## config.mk

```make
export PLATFORM = ihp-sg13g2
export DESIGN_NAME = ram_stream_reader
export DESIGN_NICKNAME = d
export VERILOG_FILES = /design/src/rtl/ram_reader_pkg.sv /design/src/rtl/ram_reader_fifo.sv /design/src/rtl/ram_stream_reader.sv
export SDC_FILE = /design/constraint.sdc
export NUM_CORES = 1
export LEC_CHECK = 0
export ABC_AREA = 1
export BUFFER_PORTS_ARGS = -buffer_cell sg13g2_buf_2
export CORE_ASPECT_RATIO = 0.8
export CORE_MARGIN = 20
export CORE_UTILIZATION = 58
export CTS_CLUSTER_DIAMETER = 150
export DETAILED_ROUTE_END_ITERATION = 6
export GPL_TIMING_DRIVEN = 0
export PLACE_DENSITY = 0.81
export SYNTH_ARGS = -nofsm -noshare
export SYNTH_HDL_FRONTEND = slang
export SYNTH_HIERARCHICAL = 1
export SYNTH_SLANG_ARGS = --single-unit
```

## constraint.sdc

```tcl
create_clock -name i_clk -period 1.62 [get_ports i_clk]
set_input_delay 0 -clock i_clk [delete_from_list [all_inputs] [get_ports i_clk]]
set_output_delay 0 -clock i_clk [all_outputs]
set_load 0.05 [all_outputs]
```

## src/rtl/ram_reader_pkg.sv

```systemverilog
// Shared types and constants for the RAM stream reader.
package ram_reader_pkg;

    typedef enum logic [1:0] {
        ST_IDLE  = 2'd0,
        ST_READ  = 2'd1,
        ST_DRAIN = 2'd2,
        ST_DONE  = 2'd3
    } state_t;

    // Words that may be buffered or in flight from the RAM at any time.
    localparam int SKID_DEPTH = 4;

    // Width able to hold 0..SKID_DEPTH for the credit/level counters.
    localparam int CREDIT_W = $clog2(SKID_DEPTH + 1);

    localparam logic [CREDIT_W-1:0] SKID_FULL = CREDIT_W'(SKID_DEPTH);

endpackage

```

## src/rtl/ram_reader_fifo.sv

```systemverilog
// Small skid buffer holding returned RAM words plus their last flag.
module ram_reader_fifo
    import ram_reader_pkg::*;
#(
    parameter int W = 9
) (
    input  logic                clk,
    input  logic                rst_n,
    input  logic                push,
    input  logic [W-1:0]        push_data,
    input  logic                pop,
    output logic [W-1:0]        head_data,
    output logic [CREDIT_W-1:0] level
);

    localparam int PTR_W = $clog2(SKID_DEPTH);

    logic [W-1:0]     mem [SKID_DEPTH];
    logic [PTR_W-1:0] wr_ptr;
    logic [PTR_W-1:0] rd_ptr;
    logic             do_push;
    logic             do_pop;

    assign do_pop    = pop && (level != '0);
    assign do_push   = push && ((level != SKID_FULL) || do_pop);
    assign head_data = mem[rd_ptr];

    // Storage, pointers and occupancy; storage is cleared so the head reads 0 after reset.
    always_ff @(posedge clk or negedge rst_n) begin
        if (!rst_n) begin
            for (int i = 0; i < SKID_DEPTH; i++) begin
                mem[i] <= '0;
            end
            wr_ptr <= '0;
            rd_ptr <= '0;
            level  <= '0;
        end else begin
            if (do_push) begin
                mem[wr_ptr] <= push_data;
                wr_ptr      <= wr_ptr + 1'b1;
            end
            if (do_pop) begin
                rd_ptr <= rd_ptr + 1'b1;
            end
            level <= level + CREDIT_W'(do_push) - CREDIT_W'(do_pop);
        end
    end

endmodule

```

## src/rtl/ram_stream_reader.sv

```systemverilog
// Reads a block of RAM words and returns them as a valid/ready stream.
//
// state | meaning
// IDLE  | waiting for start
// READ  | issuing one RAM read per cycle while credit allows
// DRAIN | all reads issued; waiting for RAM returns and stream to empty
// DONE  | one-cycle done pulse, then back to IDLE
module ram_stream_reader
    import ram_reader_pkg::*;
#(
    parameter  int WIDTH  = 8,
    parameter  int DEPTH  = 4,
    localparam int ADDR_W = $clog2(DEPTH)
) (
    input  logic              i_clk,
    input  logic              i_rst_n,
    input  logic              i_start,
    input  logic [ADDR_W-1:0] i_base_addr,
    input  logic [ADDR_W:0]   i_count,
    output logic              o_busy,
    output logic              o_done,
    output logic              o_rd_en,
    output logic [ADDR_W-1:0] o_rd_addr,
    input  logic              i_rd_dv,
    input  logic [WIDTH-1:0]  i_rd_data,
    output logic              o_tx_valid,
    output logic [WIDTH-1:0]  o_tx_data,
    output logic              o_tx_last,
    input  logic              i_tx_ready
);

    state_t              state;
    state_t              state_nx;
    logic                rd_en_nx;
    logic [ADDR_W-1:0]   addr_nx;
    logic [ADDR_W:0]     rd_left;
    logic [ADDR_W:0]     rd_left_nx;
    logic [ADDR_W:0]     cnt_q;
    logic [ADDR_W:0]     pushed;
    logic [CREDIT_W-1:0] outst;
    logic [CREDIT_W-1:0] fifo_level;
    logic [CREDIT_W-1:0] total_nx;
    logic                push;
    logic                pop;
    logic                last_in;
    logic [WIDTH:0]      head;

    // Returns without a matching outstanding read are dropped (e.g. one in flight across a reset).
    assign push    = i_rd_dv && (outst != '0);
    assign pop     = o_tx_valid && i_tx_ready;
    assign last_in = (pushed + 1'b1) == cnt_q;

    // Buffered plus outstanding once this cycle's read and handshake have settled.
    assign total_nx = fifo_level + outst + CREDIT_W'(o_rd_en) - CREDIT_W'(pop);

    assign o_tx_valid             = (fifo_level != '0);
    assign {o_tx_last, o_tx_data} = head;

    ram_reader_fifo #(
        .W (WIDTH + 1)
    ) u_fifo (
        .clk       (i_clk),
        .rst_n     (i_rst_n),
        .push      (push),
        .push_data ({last_in, i_rd_data}),
        .pop       (pop),
        .head_data (head),
        .level     (fifo_level)
    );

    // Next-state and next read request; a zero-length request spends one cycle in DRAIN
    // so busy is seen before the done pulse.
    always_comb begin
        state_nx   = state;
        rd_en_nx   = 1'b0;
        addr_nx    = o_rd_addr;
        rd_left_nx = rd_left;
        case (state)
            ST_IDLE: begin
                if (i_start) begin
                    if (i_count == '0) begin
                        state_nx = ST_DRAIN;
                    end else begin
                        state_nx   = ST_READ;
                        rd_en_nx   = 1'b1;
                        addr_nx    = i_base_addr;
                        rd_left_nx = i_count - 1'b1;
                    end
                end
            end
            ST_READ: begin
                if (rd_left == '0) begin
                    state_nx = ST_DRAIN;
                end else if (total_nx < SKID_FULL) begin
                    rd_en_nx   = 1'b1;
                    addr_nx    = (o_rd_addr == ADDR_W'(DEPTH - 1)) ? '0 : o_rd_addr + 1'b1;
                    rd_left_nx = rd_left - 1'b1;
                end
            end
            ST_DRAIN: begin
                if (total_nx == '0) begin
                    state_nx = ST_DONE;
                end
            end
            ST_DONE: begin
                state_nx = ST_IDLE;
            end
            default: begin
                state_nx = ST_IDLE;
            end
        endcase
    end

    // State register and registered control outputs.
    always_ff @(posedge i_clk or negedge i_rst_n) begin
        if (!i_rst_n) begin
            state     <= ST_IDLE;
            o_rd_en   <= 1'b0;
            o_rd_addr <= '0;
            rd_left   <= '0;
            o_busy    <= 1'b0;
            o_done    <= 1'b0;
        end else begin
            state     <= state_nx;
            o_rd_en   <= rd_en_nx;
            o_rd_addr <= addr_nx;
            rd_left   <= rd_left_nx;
            o_busy    <= (state_nx == ST_READ) || (state_nx == ST_DRAIN);
            o_done    <= (state_nx == ST_DONE);
        end
    end

    // Outstanding-read tracking and word index used to tag the last word.
    always_ff @(posedge i_clk or negedge i_rst_n) begin
        if (!i_rst_n) begin
            outst  <= '0;
            cnt_q  <= '0;
            pushed <= '0;
        end else begin
            outst <= outst + CREDIT_W'(o_rd_en) - CREDIT_W'(push);
            if ((state == ST_IDLE) && i_start) begin
                cnt_q  <= i_count;
                pushed <= '0;
            end else if (push) begin
                pushed <= pushed + 1'b1;
            end
        end
    end

endmodule

```

# ---- Word level (Yosys, flattened, before mapping)
# Index checks and enable logic that the tools add are counted.
dict set report op_classes {
  n_addsub 13
  order_cmp 4
  n_eq_ne 13
  n_mux 29
  bitwise 2
  n_reduce_logical 17
}
# cell count
set op_table {}
lappend op_table {{bitwise mux 36 bit} 1}
lappend op_table {{2-to-1 mux 9 bit} 3}
lappend op_table {{binary-select mux 9 bit (select 2 bit)} 1}
lappend op_table {{demux 9 bit (select 2 bit)} 1}
lappend op_table {{2-to-1 mux 2 bit} 9}
lappend op_table {{2-to-1 mux 3 bit} 6}
lappend op_table {{== test 2 bit, second input constant} 5}
lappend op_table {{adder 3 x 1 -> 3 bit} 3}
lappend op_table {{logical NOT 3 bit} 3}
lappend op_table {{subtractor 3 x 1 -> 3 bit} 3}
lappend op_table {{inequality test 2 bit, second input constant} 4}
lappend op_table {{case mux 2 bit (4 select lines)} 1}
lappend op_table {{adder 2 x 1 -> 2 bit, second input constant} 3}
lappend op_table {{>= comparator 3 bit, second input constant} 2}
lappend op_table {{logical AND 1 bit} 6}
lappend op_table {{NOT 2 -> 3 bit} 2}
lappend op_table {{case mux 3 bit (2 select lines)} 1}
lappend op_table {{nonzero test 3 bit} 2}
lappend op_table {{subtractor 3 x 1 -> 3 bit, second input constant} 2}
lappend op_table {{AND reduction 5 bit} 1}
lappend op_table {{== test 2 x 1 -> 1 bit, second input constant} 2}
lappend op_table {{2-to-1 mux 1 bit} 4}
lappend op_table {{case mux 2 bit (2 select lines)} 1}
lappend op_table {{nonzero test 2 bit} 2}
lappend op_table {{other kinds (9)} 10}
dict set report totals {
  ff_bits 62
  inputBits 18
  output_inout_bits 15
  word_cells 94
}

# ---- Logic depth before layout (Yosys ltp)
# Gate-level depths: netlist (run 1).
dict set report depth {
  depth_word 8
  ltp_mapped 14
  depth_no_buf 14
}

# ---- Cells and area by module
# Netlist (run 1), hierarchy kept.
# module instances cells_each area_each_um2
set by_module_without_submodules {}
lappend by_module_without_submodules {ram_reader_fifo 1 218 3653.9}
lappend by_module_without_submodules {ram_stream_reader 1 146 2053.9}

# ---- Least setup slack after synthesis (run 1)
# Ideal clock, no wire load.
dict set report synth_timing {
  kind {register to register}
  startpoint {register u_fifo.level[1]}
  endpoint {register o_rd_addr[0]}
  arrival_ps 1275
  slack_ps 225
  path_stages_with_launch 13
  synth_period_minus_slack_ps 1395
  cell_sequence {dfrbpq_1 > inv_4 > nand2_2 > nand3_1 > xnor2_1 > inv_1 > nor2_2 > nor2_1 > nand2_2 > nand3_1 > nand2_2 > nand2_1 > nand2_1}
}
dict set report synth_via {
  elab_chain_len 6
  elab_cells_between_ends 8
}
# element line_no
set synth_rtl {}
lappend synth_rtl {{start: declaration} ram_reader_fifo.sv:13} ;# output logic [CREDIT_W-1:0] level
lappend synth_rtl {{start signal: assignment} ram_reader_fifo.sv:45} ;# level <= level + CREDIT_W'(do_push) - CREDIT_W'(do_pop);
lappend synth_rtl {{nonzero test 3 bit} ram_stream_reader.sv:56} ;# assign o_tx_valid = (fifo_level != '0);
lappend synth_rtl {{via o_tx_valid} ram_stream_reader.sv:26} ;# output logic o_tx_valid,
lappend synth_rtl {{logical AND 1 bit} ram_stream_reader.sv:50} ;# assign pop = o_tx_valid && i_tx_ready;
lappend synth_rtl {{subtractor 3 x 1 -> 3 bit} ram_stream_reader.sv:54} ;# assign total_nx = fifo_level + outst + CREDIT_W'(o_rd_en) - CREDIT_W'(pop);
lappend synth_rtl {{less-than comparator 3 bit} ram_stream_reader.sv:94} ;# end else if (total_nx < SKID_FULL) begin
lappend synth_rtl {{inequality test 2 bit (no line)} -}
lappend synth_rtl {{AND reduction 5 bit (no line)} -}
lappend synth_rtl {{end signal: assignment} ram_stream_reader.sv:126} ;# o_rd_addr <= addr_nx;
lappend synth_rtl {{end: declaration} ram_stream_reader.sv:23} ;# output logic [ADDR_W-1:0] o_rd_addr,
# The timed path passes the listed nets, and every way through them passes these cells.
# A chain may end at the register's enable or synchronous reset.

# ---- Worst setup path in the final report (run 1)
dict set report layout_timing {
  startpoint {register u_fifo.level[0]}
  endpoint {register u_fifo/mem[16] (netlist bit)}
}
dict set report layout_via {
  elab_chain_len 5
  elab_cells_between_ends 6
}
# element line_no
set layout_rtl {}
lappend layout_rtl {{nonzero test 3 bit} ram_stream_reader.sv:56}
lappend layout_rtl {{logical AND 1 bit} ram_stream_reader.sv:50}
lappend layout_rtl {{via pop} ram_stream_reader.sv:44} ;# logic pop;
lappend layout_rtl {{logical AND 1 bit} ram_reader_fifo.sv:24} ;# assign do_pop = pop && (level != '0);
lappend layout_rtl {{logical OR 1 bit} ram_reader_fifo.sv:25} ;# assign do_push = push && ((level != SKID_FULL) || do_pop);
lappend layout_rtl {{logical AND 1 bit} ram_reader_fifo.sv:25}
lappend layout_rtl {{end signal: indexed assignment} ram_reader_fifo.sv:39} ;# mem[wr_ptr] <= push_data;
lappend layout_rtl {{end: declaration} ram_reader_fifo.sv:18} ;# logic [W-1:0] mem [SKID_DEPTH];
# The timed path passes the listed nets, and every way through them passes these cells.

==> results of run 1 <==
## routing by layer
layer   wire, um  vias up  part of all wire, %
Metal1         -     1426                    -
Metal2      5518     1232                   53
Metal5        51        -                 0.49
Metal4       230        7                  2.2
Metal3      4702       64                   45
## layout by cell type (no fill, tap or decap)
cell,count
nand2_1,88
inv_2,1
inv_4,2
o21ai_1,44
nor2b_1,5
nor3_1,2
inv_1,39
a21oi_1,24
buf_4,2
nand3_1,18
dlygate4sd3_1,15
xnor2_1,19
nand3b_1,1
nor2_2,6
a22oi_1,9
nand2b_1,2
buf_1,28
dfrbpq_2,3
buf_8,20
buf_2,44
nor2_1,12
a21oi_2,3
nor4_1,2
dfrbpq_1,59
xor2_1,7
nand2_2,9
## worst paths after layout
kind / start / endpoint / slack, ns / depth (start not counted)
setup / recovery: u_fifo/level[0] / u_fifo/mem[16] / 0.11 / 15
hold / removal: i_tx_ready / u_fifo/rd_ptr[0] / -0.005 / 5
setup reg to reg: u_fifo/level[0] / u_fifo/mem[16] / 0.11 / 15
hold reg to reg: u_fifo/mem[7] / u_fifo/mem[7] / 0.29 / 2
max in group asynchronous: i_rst_n / u_fifo/mem[29] / 0.69 / 5
min in group asynchronous: i_rst_n / u_fifo/mem[30] / 0.36 / 3
## stage by stage
stage	power, mW	TNS, ns	hold WS (ns)	cell area [um^2]
detailed placement	6.230	-2.978	0.2313	6194
global route	7.958	0	0.003254	6936
CTS	7.441	0	0.01466	6858
global placement	6.035	0	0.2157	5998
floorplan	5.447	0	0.09701	5708
finish	7.514	0	-0.005269	6936
## cells by family after synthesis
kind of cell | synth area share [%]
simple gates | 20.47
xor+xnor | 6.612
compound gates | 13.09
flops | 53.21
buf+inv | 6.612
## registers in the layout, summed over array words and instances, names as in the netlist
signal and cells:
u_fifo/mem 36, outst 3, u_fifo/wr_ptr 2, u_fifo/level 3, cnt_q 3, u_fifo/rd_ptr 2
o_busy 1, rd_left 3, o_rd_addr 2, state 2, pushed 3, o_done 1
o_rd_en 1
## cell type report
type                    count  share of cell area (%)
multi-input cells         251                   33.22
flip-flops and latches     62                   43.87
plain buffers              11                   2.145
repair buffers             81                   11.64
clock buffers              17                   5.650
inverters                  40                   3.322
clock inverters             2                  0.1569
## tightest hold or removal path, cell delays in order
cell and delay (ns):
buf_2 0.06, nand2_1 0.05, inv_2 0.06, nand2_2 0.05, xnor2_1 0.06
## repair_timing
action | 4_1_cts | 5_1_grt
gates resized for setup | 7 | 9
setup buffers | 0 | 7
endpoints found under the hold margin | 42 | 0
hold buffers | 15 | 0
setup endpoints to repair | 28 | 40
pin swaps | 0 | 4
## power groups by stage
stage	Sequential, mW	Combinational, mW	Clock [mW]
2_1_floorplan	3.44	2.00	0
3_3_place_gp	3.42	2.62	0
3_5_place_dp	3.44	2.79	0
4_1_cts	3.42	2.84	1.18
5_1_grt	3.48	3.24	1.23
6_report	3.43	2.92	1.16
==> results.ini, run 1 <==
[placed_design]
place_hpwl_um=7828
dpl.cell_count=423
dp_slack_ns=-0.1749
port_buffers=32
gp_congestion=0.4830

[power]
clkPwrFrac_pct=15.5
seq_power_share_pct=45.7
power_density_mw_per_mm2=1083
power_frac_comb_pct=38.8
peakVddDrop_mv=9.352
switching_power_mw=2.551
netSwitchingFraction_pct=33.95
total_leakage_power_nw=193.7
intPower_mw=4.963

[sta]
report.final.setup_viol=0
worst_hold_slack_ns=-0.005269
min_period_ns=1.509
hold_violations=1
setup_ws_ns=0.1106
finalClockSkew_ns=0.004242
rsz0062_at_grt=no
drv_slew=0
relSlewSlack_pct=87.86
drv_fanout=1
period_share_pct=93.17
tightestPinTransition_ns=0.3045
max_freq_mhz=662.5

[worst_setup_path]
critPathBufInv=6
required_ns=1.81
slowest_stage=dfrbpq_2
slowest_delay_ns=0.21
cp-start-kind=flip-flop
critPathMaxFanout=8
setup.worst_path.end_class=flip-flop
critPathKind=reg2reg
worstPathArrival_ns=1.70
path_cells=nor2_2 > nand2_2 > nand2_1 > inv_2 > nor2_2 > nand2_2 > nand2_2 > inv_1 > nand3_1 > buf_2 > buf_2 > buf_8 > buf_2 > nand2_1 > o21ai_1
path_delay_family=buffers and inverters

[die]
die_area_mm2=0.01943
n_tap_cell=0
initial_utilization_pct=62.17
die_w_um=150.9
pin_count=33
row_count=22
core_mm2=0.009181
die_h_um=128.7

[outcome]
violations=negative hold slack, max-fanout violations
outcome=finished, violations left

[final_layout]
seq_area_mm2=0.003043
fillers=384
fin_nets=482
fin_util_pct=75.55
drive_above_1_share_pct=19.40
diodes=0
syn_to_final_growth_pct=21.52
multi_input_area_mm2=0.002304
fin_cells=464

[routing]
vias=2729
first_pass_iters=4
wl_per_cell_um=22.64
antenna_left=0
drt_iter0_drc=141
vias_per_cell=5.881
wl_um=10500
drc=0

[synth]
ys_ff_latch=62
synthCells=364
yosys.area.top_type=dfrbpq_1
synth_nets=382
syn_area_per_cell_um2=15.68
synth_commonest_cells=nand2_1 (88), dfrbpq_1 (62), o21ai_1 (44)
synth_most_common_cell=nand2_1
netlist-cell-type-count=22
syn_area_mm2=0.005708
yosysWarnings=4
synth-main-ff-cell=dfrbpq_1
ys_seq_area_share_pct=53.21
yosysTopAreaCellShare_pct=53.21
yosys-top-cells-area=dfrbpq_1 (53%), nand2_1 (11%), o21ai_1 (7.0%), xnor2_1 (4.8%), a21oi_1 (4.1%)

[grt]
antenna_found_initial=0
grt_use_metal3_pct=13.24
grt_pass1_wl_um=16890
use_metal2_pct=18.77
grt_max_degree=17
grt_overflow=0
grt_busiest_layer=Metal2
first_global_vias=2858
grt_use_metal4_pct=0.07264
grt_use_total_pct=7.861

[clock_network]
insertion_delay_ns=0.33
path_clk_slew_ns=0.03
cts_tree=done
htreeDepth=4
clock-sinks=62
root_buffer=buf_4
cts_inserted_buffers=17
cts.path.max_buffers=2

[run]
maxCapViolCount=0

[worst_hold_path]
hold_path.class=in2reg

(Power assumes the default switching activity.)
==> run 2, diff against run 1 <==
BUFFER_PORTS_ARGS = not set   (was -buffer_cell sg13g2_buf_2)
CORE_UTILIZATION = 60   (was 58)
DONT_BUFFER_PORTS = 1   (was not set)
PLACE_DENSITY = 0.79   (was 0.81)
SYNTH_HIERARCHICAL = not set   (was 1)
==> results.ini, run 2 <==
[clock_network]
cts_inserted_buffers=17  ; unchanged
root_buffer=buf_4
cts.path.max_buffers=2  ; unchanged
insertion_delay_ns=0.33  ; about the same
htreeDepth=4  ; unchanged
clock-sinks=62  ; unchanged
path_clk_slew_ns=0.03  ; about the same
cts_tree=done

[final_layout]
fin_area_mm2=0.006563  ; -5.4%
fin_cells=413  ; -11%
drive_above_1_share_pct=13.56  ; -5.8 points
diodes=0  ; unchanged
fillers=388  ; +1.0%
largest_reg_flops=36  ; unchanged
mostFrequentLayoutCells=dfrbpq_1 (60), a21oi_1 (58), nor2_1 (46)
fin_nets=431  ; -11%
syn_to_final_growth_pct=18.36
final_common_cell=dfrbpq_1
top_register=u_fifo.mem

[routing]
wl_metal4_um=599  ; +160%
wl_um=10310  ; -1.8%
antenna_left=0  ; unchanged
drc=0  ; unchanged
vias_per_cell=6.271  ; +6.6%
first_pass_iters=4  ; unchanged
wl_metal2_um=5256  ; -4.7%
vias=2590  ; -5.1%
wl_metal3_um=4455  ; -5.3%
drt_iter0_drc=170  ; +21%
wl_per_cell_um=24.97  ; +10%

[sta]
drv_fanout=2  ; +1
max_freq_mhz=627.7  ; -5.3%
report.final.setup_viol=0  ; unchanged
hold_violations=0  ; -1
setup_ws_ns=0.02700  ; -0.08363 ns
min_period_ns=1.593  ; +0.08363 ns
rsz0062_at_grt=yes
period_share_pct=98.33  ; +5.2 points
fin_setup_tns_ns=0  ; unchanged
tightestPinTransition_ns=0.4999  ; +0.1954 ns
drv_slew=0  ; unchanged
finalClockSkew_ns=0.003329  ; -0.0009122 ns
relSlewSlack_pct=80.06  ; -7.8 points

[synth]
syn_area_mm2=0.005545  ; -2.9%
yosysWarnings=1  ; -3
yosysTopAreaCellShare_pct=54.78  ; +1.6 points
ys_ff_latch=62  ; unchanged
yosys.area.top_type=dfrbpq_1
ys_seq_area_share_pct=54.78  ; +1.6 points
synthCells=345  ; -5.2%
synth_nets=363  ; -5.0%
yosys-top-cells-area=dfrbpq_1 (55%), a21oi_1 (9.7%), nor2_1 (6.0%), nand2_1 (5.9%), xnor2_1 (5.2%)
syn_area_per_cell_um2=16.07  ; +2.5%
synth_commonest_cells=dfrbpq_1 (62), a21oi_1 (59), nor2_1 (46)
netlist-cell-type-count=23  ; +4.5%
synth_most_common_cell=dfrbpq_1
synth-main-ff-cell=dfrbpq_1

[grt]
grt_overflow=0  ; unchanged
grt_use_total_pct=7.655  ; -0.21 points
grt_max_degree=63  ; +46
antenna_found_initial=0  ; unchanged
grt_pass1_wl_um=15810  ; -6.4%
first_global_vias=2484  ; -13%

[worst_setup_path]
critPathMaxFanout=6  ; -2
setup.worst_path.end_class=flip-flop
cp-start-kind=flip-flop
required_ns=1.84  ; +0.03 ns
slowest_delay_ns=0.21  ; about the same
path_cells=nor2_2 > nand2_2 > nand3_1 > nand3_1 > a21oi_2 > o21ai_1 > nand2_2 > nand3_1 > nand2_2 > buf_1 > inv_1
worstPathArrival_ns=1.81  ; +0.11 ns
critPathKind=reg2reg
slowest_stage=nand2_2

[die]
pin_count=33  ; unchanged
die_w_um=147.5  ; -2.3%
die_area_mm2=0.01858  ; -4.4%
n_tap_cell=0  ; unchanged
core_mm2=0.008901  ; -3.0%
die_h_um=126.0  ; -2.1%
initial_utilization_pct=62.29  ; +0.12 points
row_count=22  ; unchanged

[power]
peakVddDrop_mv=11.41  ; +22%
total_leakage_power_nw=193.9  ; about the same
power_mw=7.363  ; -2.0%
power_density_mw_per_mm2=1122  ; +3.6%

[outcome]
outcome=finished, violations left
violations=max-fanout violations

[placed_design]
dp_slack_ns=-0.06084  ; +0.1141 ns
gp_congestion=0.4899  ; +1.4%
dpl_cell_area_mm2=0.005632  ; -9.1%
dpl.cell_count=357  ; -16%
place_hpwl_um=6817  ; -13%
port_buffers=0  ; -100%

[run]
maxCapViolCount=0  ; unchanged

[worst_hold_path]
hold_path.class=in2reg

## run 2: metal layers
metal   up-vias  global-route usage [%]  share of wire, %
Metal4        0                  0.2523               5.8
Metal3       96                   12.26                43
Metal2     1177                   18.97                51
Metal1     1317                       -                 -
Metal5        -                       0                 0
## run 2: worst paths after layout
path | startpoint | end | slack, ns | cells past startpoint
max reg2reg | u_fifo.level[1] | o_rd_en | 0.03 | 11
min reg2reg | cnt_q[2] | cnt_q[2] | 0.30 | 2
max in group asynchronous | i_rst_n | u_fifo.mem[35] | 1.20 | 2
min in group asynchronous | i_rst_n | u_fifo.mem[15] | 0.39 | 2
min | i_start | o_rd_addr[1] | 0.05 | 4
max | u_fifo.level[1] | o_rd_en | 0.03 | 11
## run 2: final cells by class
cell class / instances / area [um^2] / area share (%)
Clock buffer: 17 / 391.9 / 5.972
Sequential cell: 62 / 3041 / 46.34
Timing Repair Buffer: 49 / 571.5 / 8.709
Multi-Input combinational cell: 237 / 2272 / 34.61
Clock inverter: 2 / 10.89 / 0.1659
Inverter: 37 / 205.0 / 3.124
Buffer: 9 / 70.76 / 1.078
## run 2: kinds of logic (layout without fill, tap and decap cells)
kind of cell | Yosys count | in the layout | share of synthesized area [%]
buf+inv | 46 | 114 | 4.941
simple gates | 128 | 128 | 18.75
mux | 4 | 4 | 1.309
compound gates | 79 | 79 | 13.41
xor+xnor | 26 | 26 | 6.807
flops | 62 | 62 | 54.78
## run 2: power breakdown
| group | switching [mW] | internal (mW) |
|---|---|---|
| logic | 1.73 | 0.971 |
| registers | 0.394 | 3.10 |
| clock network | 0.426 | 0.746 |
## run 2: per-stage QoR
stage                     hold WS (ns)  util (%)
after floorplan                0.09701         -
after global placement          0.1214     62.29
after detailed placement        0.1217     63.27
after CTS                      -0.2227     71.10
after global routing           0.07401     73.73
final                          0.04521     73.73
## run 2: timing repair
item / CTS / global route
endpoints found under the setup margin: 28 / 33
endpoints found under the hold margin: 112 / 62
gates resized for setup: 5 / 14
gates cloned: 0 / 0
hold buffers: 16 / 2
setup buffers: 2 / 17
pin swaps: 3 / 14
## run 2: worst max-delay path: cells and delay by family, from the launching register on
kind / cells / cell delay, ns
DFF: 1 / 0.20
and+or+nand+nor: 7 / 0.92
AOI/OAI and AO/OA: 2 / 0.22
buffers and inverters: 2 / 0.13
==> run 3, diff against run 2 <==
CELL_PAD_IN_SITES_DETAIL_PLACEMENT = 0   (was not set)
CELL_PAD_IN_SITES_GLOBAL_PLACEMENT = 1   (was not set)
CORE_UTILIZATION = 49   (was 60)
PLACE_DENSITY = not set   (was 0.79)
PLACE_DENSITY_LB_ADDON = 0.1   (was not set)
==> results.ini, run 3 (same netlist as run 2, synthesis figures left out) <==
[sta]
period_share_pct=96.17  ; -2.2 points
tightestPinTransition_ns=0.5064  ; +0.006504 ns
hold_violations=0  ; unchanged
finalClockSkew_ns=0.004562  ; +0.001233 ns
max_freq_mhz=641.9  ; +2.3%
relSlewSlack_pct=79.80  ; -0.26 points
rsz0062_at_grt=yes
drv_fanout=2  ; unchanged
min_period_ns=1.558  ; -0.03507 ns
drv_slew=0  ; unchanged
report.final.setup_viol=0  ; unchanged
worst_hold_slack_ns=0.03723  ; -0.007978 ns

[power]
total_leakage_power_nw=301.6  ; +56%
power_density_mw_per_mm2=1113  ; -0.79%
clkPwrFrac_pct=16.1  ; +0.2 points
power_frac_comb_pct=36.0  ; -0.6 points
netSwitchingFraction_pct=34.05  ; -0.53 points
intPower_mw=4.796  ; -0.44%
peakVddDrop_mv=11.72  ; +2.7%
switching_power_mw=2.477  ; -2.7%
seq_power_share_pct=47.9  ; +0.4 points

[die]
initial_utilization_pct=51.55  ; -11 points
core_mm2=0.01076  ; +21%
die_w_um=158.9  ; +7.8%
pin_count=33  ; unchanged
die_h_um=135.1  ; +7.3%
n_tap_cell=0  ; unchanged
row_count=24  ; +9.1%
die_area_mm2=0.02148  ; +16%

[routing]
vias_per_cell=5.845  ; -6.8%
drc=0  ; unchanged
drt_iter0_drc=99  ; -42%
antenna_left=0  ; unchanged
vias=2408  ; -7.0%
wl_um=10090  ; -2.1%
first_pass_iters=4  ; unchanged
wl_per_cell_um=24.49  ; -1.9%

[final_layout]
final_common_cell=dfrbpq_1
top_register=u_fifo.mem
mostFrequentLayoutCells=dfrbpq_1 (59), a21oi_1 (58), nor2_1 (45)
fin_nets=430  ; -0.23%
fin_cells=412  ; -0.24%
drive_above_1_share_pct=12.38  ; -1.2 points
diodes=0  ; unchanged
fillers=578  ; +49%
largest_reg_flops=36  ; unchanged
syn_to_final_growth_pct=17.83
seq_area_mm2=0.003043  ; about the same
multi_input_area_mm2=0.002253  ; -0.80%

[worst_setup_path]
worstReg2RegEnd=rd_left[1]
crit_start=u_fifo.level[1]
critPathKind=reg2reg
worstPathArrival_ns=1.77  ; -0.04 ns
worstReg2RegStart=u_fifo.level[1]
required_ns=1.83  ; about the same
cp-start-kind=flip-flop
r2r_cells=11  ; unchanged
regToRegSetupSlack_ns=0.06  ; +0.04 ns
critPathMaxFanout=5  ; -1
cp-endpoint=rd_left[1]
setup.worst_path.end_class=flip-flop

[grt]
grt_pass1_wl_um=16030  ; +1.4%
grt_max_degree=63  ; unchanged
first_global_vias=2625  ; +5.7%
antenna_found_initial=0  ; unchanged
grt_overflow=0  ; unchanged
grt_use_total_pct=6.716  ; -0.94 points

[clock_network]
cts_inserted_buffers=17  ; unchanged
root_buffer=buf_4
path_clk_slew_ns=0.03  ; about the same
htreeDepth=4  ; unchanged
cts.path.max_buffers=2  ; unchanged
cts_tree=done
clock-sinks=62  ; unchanged
insertion_delay_ns=0.33  ; about the same

[placed_design]
dpl.cell_count=357  ; unchanged
place_hpwl_um=7023  ; +3.0%
gp_congestion=0.5043  ; +2.9%
port_buffers=0  ; unchanged

[worst_hold_path]
hold_path.class=in2reg

[outcome]
outcome=finished, violations left
violations=max-fanout violations

[run]
maxCapViolCount=0  ; unchanged

-- run 3: critical path: stages (launching register included) --
cell,delay (ns)
dfrbpq_2,0.20
nor2_2,0.08
nand2_2,0.19
nand3_1,0.17
nand3_1,0.16
a21oi_2,0.12
o21ai_1,0.10
nand2_2,0.04
nand3_1,0.13
buf_2,0.13
nand3_1,0.05
nand2_1,0.06
-- run 3: routing by layer --
layer   part of all wire (%)  track usage (%)  wire [um]
Metal2                    49            14.89       4914
Metal3                    50            12.28       5091
Metal4                  0.85                0         86
Metal5                     0                0          0
-- run 3: metrics by stage --
stage	worst slack [ns]	area, um^2	utilization (%)	setup TNS (ns)	total power [mW]
finish	0.06207	6534	60.75	0	7.273
global route	-0.09706	6534	60.75	-0.5429	7.737
CTS	0.01498	6352	59.06	0	7.181
detailed placement	-0.07999	5632	52.36	-0.8190	5.916
global placement	-0.06402	5545	51.55	-0.3040	5.820
floorplan	0.2226	5545	-	0	5.346
-- run 3: final cells by class --
class                   count  share of cell area, %
clock buffers              17                  5.998
multi-input cells         237                  34.49
plain buffers               9                  1.055
inverters                  37                  3.138
repair buffers             48                  8.581
clock inverters             2                 0.1666
flip-flops and latches     62                  46.57
-- run 3: how the worst min path moves through the flow --
stage | startpoint | to | cells after the start
2_1_floorplan | i_rst_n | cnt_q[0] | 0
3_3_place_gp | i_rst_n | u_fifo.mem[16] | 0
3_5_place_dp | i_rst_n | u_fifo.mem[16] | 0
4_1_cts | i_rst_n | u_fifo.mem[16] | 0
5_1_grt | i_start | o_rd_addr[0] | 4
6_report | i_start | o_rd_addr[0] | 4
-- run 3: power by group through the flow --
stage                     clock, mW  combinational (mW)  sequential (mW)
after CTS                      1.19                2.50             3.49
after floorplan                   0                1.93             3.42
after detailed placement          0                2.41             3.50
after global routing           1.25                2.94             3.54
after global placement            0                2.33             3.49
final                          1.17                2.62             3.49
-- run 3: what timing repair did --
item | CTS | global route
gates resized for setup | 4 | 9
endpoints found under the hold margin | 112 | 62
setup buffers | 4 | 13
hold buffers | 17 | 2
pin swaps | 4 | 15
setup endpoints to repair | 29 | 23
